===== src/rtl/onehot_encoder32x5_seq_pkg.sv =====
// enc_pkg: shared widths, FSM state type and a popcount helper for the 32-to-5 encoder.
package enc_pkg;
  localparam int WIDTH = 32;
  localparam int IDX_W = 5;
  typedef enum logic {IDLE, EMIT} state_t;
  function automatic int onehot_count(input logic [WIDTH-1:0] v);
    int n;
    n = 0;
    for (int i = 0; i < WIDTH; i++) n += int'(v[i]);
    return n;
  endfunction
endpackage


===== src/rtl/onehot_encoder32x5_seq_pri_enc32.sv =====
// pri_enc32: combinational priority encoder (lowest set bit, or highest when MSB_FIRST).
module pri_enc32 import enc_pkg::*; #(
  parameter bit MSB_FIRST = 1'b0
) (
  input  logic [WIDTH-1:0] vec,
  output logic [IDX_W-1:0] idx,
  output logic             any,
  output logic             single
);
  // Scan toward the winning end so the last hit is the selected bit.
  always_comb begin
    idx = '0;
    for (int i = 0; i < WIDTH; i++)
      if (vec[MSB_FIRST ? i : WIDTH-1-i]) idx = IDX_W'(MSB_FIRST ? i : WIDTH-1-i);
  end
  assign any    = |vec;
  assign single = any && ((vec & (vec - WIDTH'(1))) == '0);
endmodule


===== src/rtl/onehot_encoder32x5_seq.sv =====
// onehot_encoder32x5_seq: emits the index of every set bit of a captured vector, one per beat.
// Define ENC_MSB_FIRST_EN for descending emission order (highest set bit first).
module onehot_encoder32x5_seq import enc_pkg::*; (
  input  logic             clk,
  input  logic             rst,
  input  logic             en,
  input  logic             in_valid,
  output logic             in_ready,
  input  logic [WIDTH-1:0] in_data,
  output logic             out_valid,
  input  logic             out_ready,
  output logic [IDX_W-1:0] out_idx,
  output logic             out_last,
  output logic             zero_pulse,
  output logic             busy
);
`ifdef ENC_MSB_FIRST_EN
  localparam bit MSB_FIRST = 1'b1;
`else
  localparam bit MSB_FIRST = 1'b0;
`endif
  state_t           state, state_nxt;
  logic [WIDTH-1:0] pending;
  logic [IDX_W-1:0] idx;
  logic             any, single, take, fire;
  pri_enc32 #(.MSB_FIRST(MSB_FIRST)) u_enc (.vec(pending), .idx(idx), .any(any), .single(single));
  assign take = in_valid && in_ready;
  assign fire = out_valid && out_ready;
  always_ff @(posedge clk) state <= rst ? IDLE : state_nxt;
  always_comb
    state_nxt = (state == IDLE) ? ((take && |in_data) ? EMIT : IDLE)
                                : (((fire && single) || !any) ? IDLE : EMIT);
  always_comb begin
    in_ready  = !rst && en && (state == IDLE);
    out_valid = state == EMIT;
    out_idx   = out_valid ? idx : '0;
    out_last  = out_valid && single;
    busy      = out_valid;
  end
  // Each accepted beat knocks out the bit just reported.
  always_ff @(posedge clk)
    if (rst) begin
      pending    <= '0;
      zero_pulse <= 1'b0;
    end else begin
      zero_pulse <= take && (in_data == '0);
      if (take) pending <= in_data;
      else if (fire) pending <= pending & ~(WIDTH'(1) << idx);
    end
endmodule


===== config.mk =====
export PLATFORM = asap7
export DESIGN_NAME = onehot_encoder32x5_seq
export DESIGN_NICKNAME = d
export VERILOG_FILES = /design/src/rtl/onehot_encoder32x5_seq_pkg.sv /design/src/rtl/onehot_encoder32x5_seq_pri_enc32.sv /design/src/rtl/onehot_encoder32x5_seq.sv
export SDC_FILE = /design/constraint.sdc
export NUM_CORES = 1
export LEC_CHECK = 0
export BUFFER_PORTS_ARGS = -buffer_cell BUFx2_ASAP7_75t_R
export CORE_UTILIZATION = 30
export CORNER = TC
export DETAILED_ROUTE_END_ITERATION = 8
export PLACE_DENSITY = 0.54
export REMOVE_ABC_BUFFERS = 1
export SETUP_SLACK_MARGIN = 10.0
export SYNTH_ARGS = -nofsm -noshare
export SYNTH_HDL_FRONTEND = slang
export SYNTH_SLANG_ARGS = --single-unit

===== constraint.sdc =====
# times in ps, capacitances in fF
create_clock -name clk -period 1020 [get_ports clk]
set_input_delay 204 -clock clk [delete_from_list [all_inputs] [get_ports clk]]
set_output_delay 204 -clock clk [all_outputs]
set_load 10 [all_outputs]

==> impl_metrics.json, run 1 <==
{
  "holdPathStages": 1,
  "ctsResizeCount": 0,
  "synth_compound_area_share_pct": 33.3,
  "cpMostUsedCell": "AND4x1",
  "synth_comb_area_leader": "compound AO/OA/AOI/OAI gates",
  "critPathMaxFanout": 12,
  "period_share_pct": 69.9,
  "slew_violations": 0,
  "route.detailed.wl_per_inst_um": 2.25,
  "cp_top_family": "simple AND/OR/NAND/NOR gates",
  "status": "complete, no violations",
  "maxCapViolCount": 0,
  "drt-total-wl_um": 977,
  "timing.final.setup_violations": 0,
  "ant_nets": 0,
  "yosysSeqAreaShare_pct": 26.8,
  "cts_buffer_depth": 2,
  "vias": 3211,
  "p_switching_uw": 42.3,
  "reg2regPathDepth": 8,
  "critPathMaxStageDelay_ps": 86,
  "async_reset_ff_share_pct": 0,
  "synth_cell_types": 30,
  "dieArea_um2": 172,
  "clk_latency_ps": 56,
  "cell_internal_pwr_uw": 77.3,
  "timing.fmax_mhz": 1400,
  "fin_ws_ps": 307,
  "switching_share_pct": 35.3,
  "worst-slew-pin-transition_ps": 165,
  "cts_tree": "built",
  "holdWs_ps": 76.0,
  "pwr-share-comb_pct": 37.9,
  "core_um2": 120,
  "hold_viol_final": 0,
  "r2r_start": "pending[4]$_SDFFE_PP0P_",
  "slew_headroom_pct": 48.3,
  "grt_pass1_wl_mm": 1.51,
  "finalCoreUtilization_pct": 35.2,
  "clkSlewWorstSetupHoldPaths_ps": 22,
  "min_from": "pending[3]$_SDFFE_PP0P_",
  "fin_setup_tns_ps": 0,
  "worstPathCellList": "AND4x1 > AND4x1 > AO21x1 > AND5x2 > AND5x1 > AND4x1 > AND3x1 > BUFx2",
  "worstSetupEndpointType": "output port",
  "htree_num_levels": 2,
  "holdCritPathClass": "flop to flop",
  "final_common_cell": "BUFx2",
  "place_ws_ps": 332,
  "reg2reg_slack_ps": 597,
  "hold_buffers": 0,
  "p_leak_uw": 0.0382,
  "power.total_uw": 120,
  "vdd_drop_max_mv": 0.824,
  "cts_root_buf": "BUFx4",
  "synth.cell_area_um2": 37.0,
  "m3WireLength_um": 461,
  "drt-m2-wl_um": 406,
  "rsz0062_at_grt": "false",
  "arrival_ps": 509,
  "synth_simple_gate_area_share_pct": 29.9,
  "initial_core_util_pct": 30.9,
  "dr.pass1.iters": 4,
  "start_kind": "flop",
  "final_nets": 391,
  "yosys.area_share.xor_xnor_pct": 0,
  "critPathSlowestCell": "DFFHQNx1",
  "yosysWarningCount": 1,
  "syn_to_final_growth_pct": 13.8,
  "ys_seq_elements": 34,
  "drc": 0,
  "num_io_pins": 47,
  "critPathKind": "flop to output port",
  "min_period_ps": 713,
  "rr_endpoint": "busy$_SDFF_PP0_",
  "drive_above_1_share_pct": 33.2,
  "required_ps": 816,
  "clkPwrFrac_pct": 24.8,
  "worstPathBufferInverterCount": 1,
  "powerDensity_nw_per_um2": 2840,
  "antenna_cells": 0,
  "min_delay_worst_endpoint": "pending[3]$_SDFFE_PP0P_",
  "postCtsSetupRepairBufs": 0,
  "num_rows": 40,
  "avgSynthCellArea_um2": 0.116,
  "pwr-share-seq_pct": 37.3,
  "numClockSinks": 34,
  "drtIter0Drc": 103,
  "syn_inst": 319,
  "grt_max_degree": 29,
  "die-width_um": 13.1,
  "post_synth_fa_ha_maj_area_fraction_pct": 1.78,
  "io_buffers": 46,
  "grt_pass1_vias": 2966,
  "gr-usage-all-layers_pct": 6.99,
  "fp.dieH_um": 13.1,
  "grt-ovfl-total": 0,
  "gp_congestion": 0.560,
  "cts_buffers": 5,
  "n_fill_cell": 622,
  "clock_skew_ps": 3.40,
  "final_cell_mix": "BUFx2, DFFHQNx1, AO21x1",
  "via_per_inst": 7.38,
  "synthFlopType": "DFFHQNx1",
  "wl_m4_um": 83,
  "hpwl_um": 737
}
## worst max path at each step
stage / from / to / slack [ps] / cells after the start
2_1_floorplan: pending[3]$_SDFFE_PP0P_ / out_last / 409 / 7
3_3_place_gp: rst / in_ready / 333 / 4
3_5_place_dp: rst / in_ready / 332 / 4
4_1_cts: pending[4]$_SDFFE_PP0P_ / out_last / 312 / 8
5_1_grt: pending[4]$_SDFFE_PP0P_ / out_last / 297 / 8
6_report: pending[4]$_SDFFE_PP0P_ / out_last / 307 / 8
## synth_stat cells (all sizes together) (2+ instances only)
cell / n / share of area [%]
AND2: 21 / 5.0
AND3: 17 / 4.0
AND4: 21 / 5.8
AND5: 3 / 1.9
AO21: 33 / 7.8
AO22: 2 / 0.75
AO32: 17 / 5.4
AOI21: 12 / 3.8
BUF: 20 / 4.5
DFFHQN: 34 / 27
INV: 32 / 3.8
MAJ: 5 / 1.8
NAND2: 22 / 5.2
NOR2: 12 / 2.8
OA21: 18 / 5.0
OA211: 11 / 3.5
OA22: 2 / 0.79
OAI21: 16 / 5.0
OR2: 2 / 0.47
OR3: 2 / 0.47
OR4: 8 / 2.2
OR5: 5 / 1.6
## final cells by class
class	instances	area [um2]	area share, %
clock buffers	8	0.904	2.15
inverters	32	1.40	3.33
multi-input cells	233	24.0	57.0
flip-flops and latches	34	9.91	23.6
well taps	80	2.33	5.54
repair buffers	48	3.53	8.39
## flip-flops by register name (all words and copies together), names as in the netlist
signal / flops
busy: 1
pending: 32
zero_pulse: 1
## metal layers
layer | up-vias | GRT usage [%] | part of all wire, %
M2 | 1755 | 16.7 | 42
M5 | 0 | 1.57 | 2.6
M1 | 1248 | - | -
M3 | 180 | 13.8 | 47
M4 | 28 | 1.92 | 8.5
M7 | - | 0 | 0
M6 | 0 | 0 | 0
## logic make-up after synthesis
kind of cell,count (synthesis)
fa+ha+maj,5
compound gates,114
simple gates,114
buf+inv,52
flops,34
## through the flow
stage | area, um2 | cells
after floorplan | 35.3 | 299
after global placement | 41.2 | 427
after detailed placement | 41.2 | 427
after CTS | 42.1 | 435
after global routing | 42.1 | 435
final | 42.1 | 435
## power groups by stage
| stage | logic, uW | clock network, uW | registers [uW] |
|---|---|---|---|
| 6_report | 45.4 | 29.6 | 44.6 |
| 5_1_grt | 47.2 | 30.8 | 44.8 |
| 4_1_cts | 45.2 | 29.8 | 44.6 |
| 3_5_place_dp | 45.1 | 0 | 46.2 |
| 3_3_place_gp | 45.1 | 0 | 46.2 |
| 2_1_floorplan | 36.2 | 0 | 45.7 |
Power figures use the tool's default switching activity.
==> run 2: changes to the inputs <==
- ABC_AREA: unset -> 1
- PLACE_DENSITY: 0.54 -> 0.55
- clock period: 1020 -> 610 ps (I/O delays scaled with it)
==> impl_metrics.json, run 2 <==
{
  "holdWs_ps": 74.8,
  "vias": 3174,
  "hold_buffers": 0,
  "yosys.area.top_type": "DFFHQNx1",
  "period_share_pct": 92.3,
  "core_um2": 124,
  "holdPathStages": 1,
  "clkSlewWorstSetupHoldPaths_ps": 22,
  "grt_max_degree": 34,
  "fin_setup_tns_ps": 0,
  "num_rows": 41,
  "drive_above_1_share_pct": 34.0,
  "drt-total-wl_um": 939,
  "syn_inst": 337,
  "ctsResizeCount": 0,
  "numClockSinks": 34,
  "synth_common_cells": "INVx1, DFFHQNx1, NOR2x1",
  "route.detailed.wl_per_inst_um": 2.04,
  "gp_congestion": 0.588,
  "clk_latency_ps": 55,
  "slew_headroom_pct": 40.8,
  "rr_endpoint": "busy$_SDFF_PP0_",
  "vdd_drop_max_mv": 1.52,
  "powerDensity_nw_per_um2": 4640,
  "synth.cell_area_um2": 37.7,
  "grt-ovfl-total": 0,
  "yosysWarningCount": 1,
  "r2r_start": "pending[2]$_SDFFE_PP0P_",
  "p_leak_uw": 0.0392,
  "critPathMaxStageDelay_ps": 69,
  "rsz0062_at_grt": "false",
  "final_cell_mix": "INVx1, BUFx2, NOR2x1, DFFHQNx1",
  "worst-slew-pin-transition_ps": 189,
  "cp-startpoint": "pending[17]$_SDFFE_PP0P_",
  "ant_nets": 0,
  "start_kind": "flop",
  "cts_buffers": 5,
  "avgSynthCellArea_um2": 0.112,
  "fp.dieH_um": 13.2,
  "slew_violations": 0,
  "worstSetupEndpointType": "output port",
  "yosysSeqAreaShare_pct": 26.3,
  "num_io_pins": 47,
  "netlist.area_leader.share_pct": 26.3,
  "ys_seq_elements": 34,
  "antenna_cells": 0,
  "reg2regPathDepth": 12,
  "drtIter0Drc": 46,
  "grt_pass1_wl_mm": 1.51,
  "htree_num_levels": 2,
  "via_per_inst": 6.89,
  "timing.fmax_mhz": 1780,
  "synth_cell_types": 32,
  "m3WireLength_um": 433,
  "dr.pass1.iters": 3,
  "arrival_ps": 441,
  "largest_register_ff_count": 32,
  "die-width_um": 13.2,
  "cts_tree": "built",
  "min_period_ps": 563,
  "cts_buffer_depth": 2,
  "hold_viol_final": 0,
  "maxCapViolCount": 0,
  "hpwl_um": 728,
  "critPathSlowestCell": "DFFHQNx1",
  "drt-m2-wl_um": 383,
  "clock_skew_ps": 3.01,
  "postCtsSetupRepairBufs": 0,
  "initial_core_util_pct": 30.5,
  "final_nets": 415,
  "io_buffers": 46,
  "timing.final.setup_violations": 0,
  "worstPathBufferInverterCount": 2,
  "critPathMaxFanout": 6,
  "holdCritPathClass": "flop to flop",
  "async_reset_ff_share_pct": 0,
  "required_ps": 488,
  "min_delay_worst_endpoint": "pending[3]$_SDFFE_PP0P_",
  "grt_pass1_vias": 2981,
  "synthTopCellsByArea": "DFFHQNx1, AO32x1, NOR2x1",
  "drc": 0,
  "min_from": "pending[3]$_SDFFE_PP0P_",
  "regMostFlops": "pending",
  "worstPathCellList": "AND2x4 > INVx2 > NOR2x1 > AND4x1 > AND3x4 > AND3x4 > AND2x4 > AO21x2 > AND4x2 > NAND3x2 > NOR2x1 > BUFx2",
  "synthFlopType": "DFFHQNx1",
  "final_common_cell": "INVx1",
  "cts_root_buf": "BUFx4",
  "gr-usage-all-layers_pct": 6.62,
  "status": "complete, no violations",
  "dieArea_um2": 175,
  "cp_top_family": "simple AND/OR/NAND/NOR gates",
  "synth.most_common_cell": "INVx1",
  "syn_to_final_growth_pct": 15.2,
  "wl_m4_um": 92,
  "critPathKind": "flop to output port",
  "reg2reg_slack_ps": 241
}
## run 2: cell count changes in the layout (fill, tap and decap cells not counted), moves of 7 or more
cell,previous run,this run
AND2x2,21,30
AND4x1,21,2
AO32x1,17,30
INVx1,32,56
NAND2x1,22,13
NOR2x1,12,34
OA211x2,11,4
## run 2: final cells by class
cell class	instances	area [um2]
tap	82	2.39
fill	646	80.3
sequential	34	9.91
multi-input combinational	231	24.2
timing repair buffer	49	3.62
inverter	57	2.51
clock buffer	8	0.860
## run 2: power breakdown
| part | internal (uW) | switching, uW | total, uW |
|---|---|---|---|
| logic | 36.2 | 45.2 | 81.4 |
| registers | 69.8 | 3.88 | 73.6 |
| clock network | 23.8 | 23.1 | 46.8 |
## run 2: how the worst max path moves through the flow
stage	cells after the start	to	slack, ps
after floorplan	7	pending[12]$_SDFFE_PP0P_	58
after global placement	13	out_last	117
after detailed placement	12	out_last	111
after CTS	13	out_last	48
after global routing	13	out_last	34
final	12	out_last	47
## run 2: cell families (layout without fill, tap and decap cells)
group / Yosys count / after routing / synth area share, %
AOI/OAI and AO/OA: 107 / 107 / 30.3
buffers and inverters: 72 / 114 / 9.62
DFF: 34 / 34 / 26.3
and+or+nand+nor: 124 / 124 / 33.8
## run 2: through the flow
step	cell area, um2	util [%]	instances	power, uW	setup slack, ps
floorplan	36.6	-	322	143	57.7
global placement	42.6	34.4	453	158	117
detailed placement	42.6	34.4	453	158	111
CTS	43.5	35.1	461	203	47.9
global route	43.5	35.1	461	209	33.7
finish	43.5	35.1	461	202	46.7
## run 2: layer usage
metal / part of all wire [%] / track usage [%] / vias up
M7: 0 / 0 / -
M6: 0 / 0 / 0
M5: 3.1 / 1.76 / 2
M4: 9.8 / 1.79 / 30
M3: 46 / 12.6 / 195
M2: 41 / 16.1 / 1692
M1: - / - / 1255
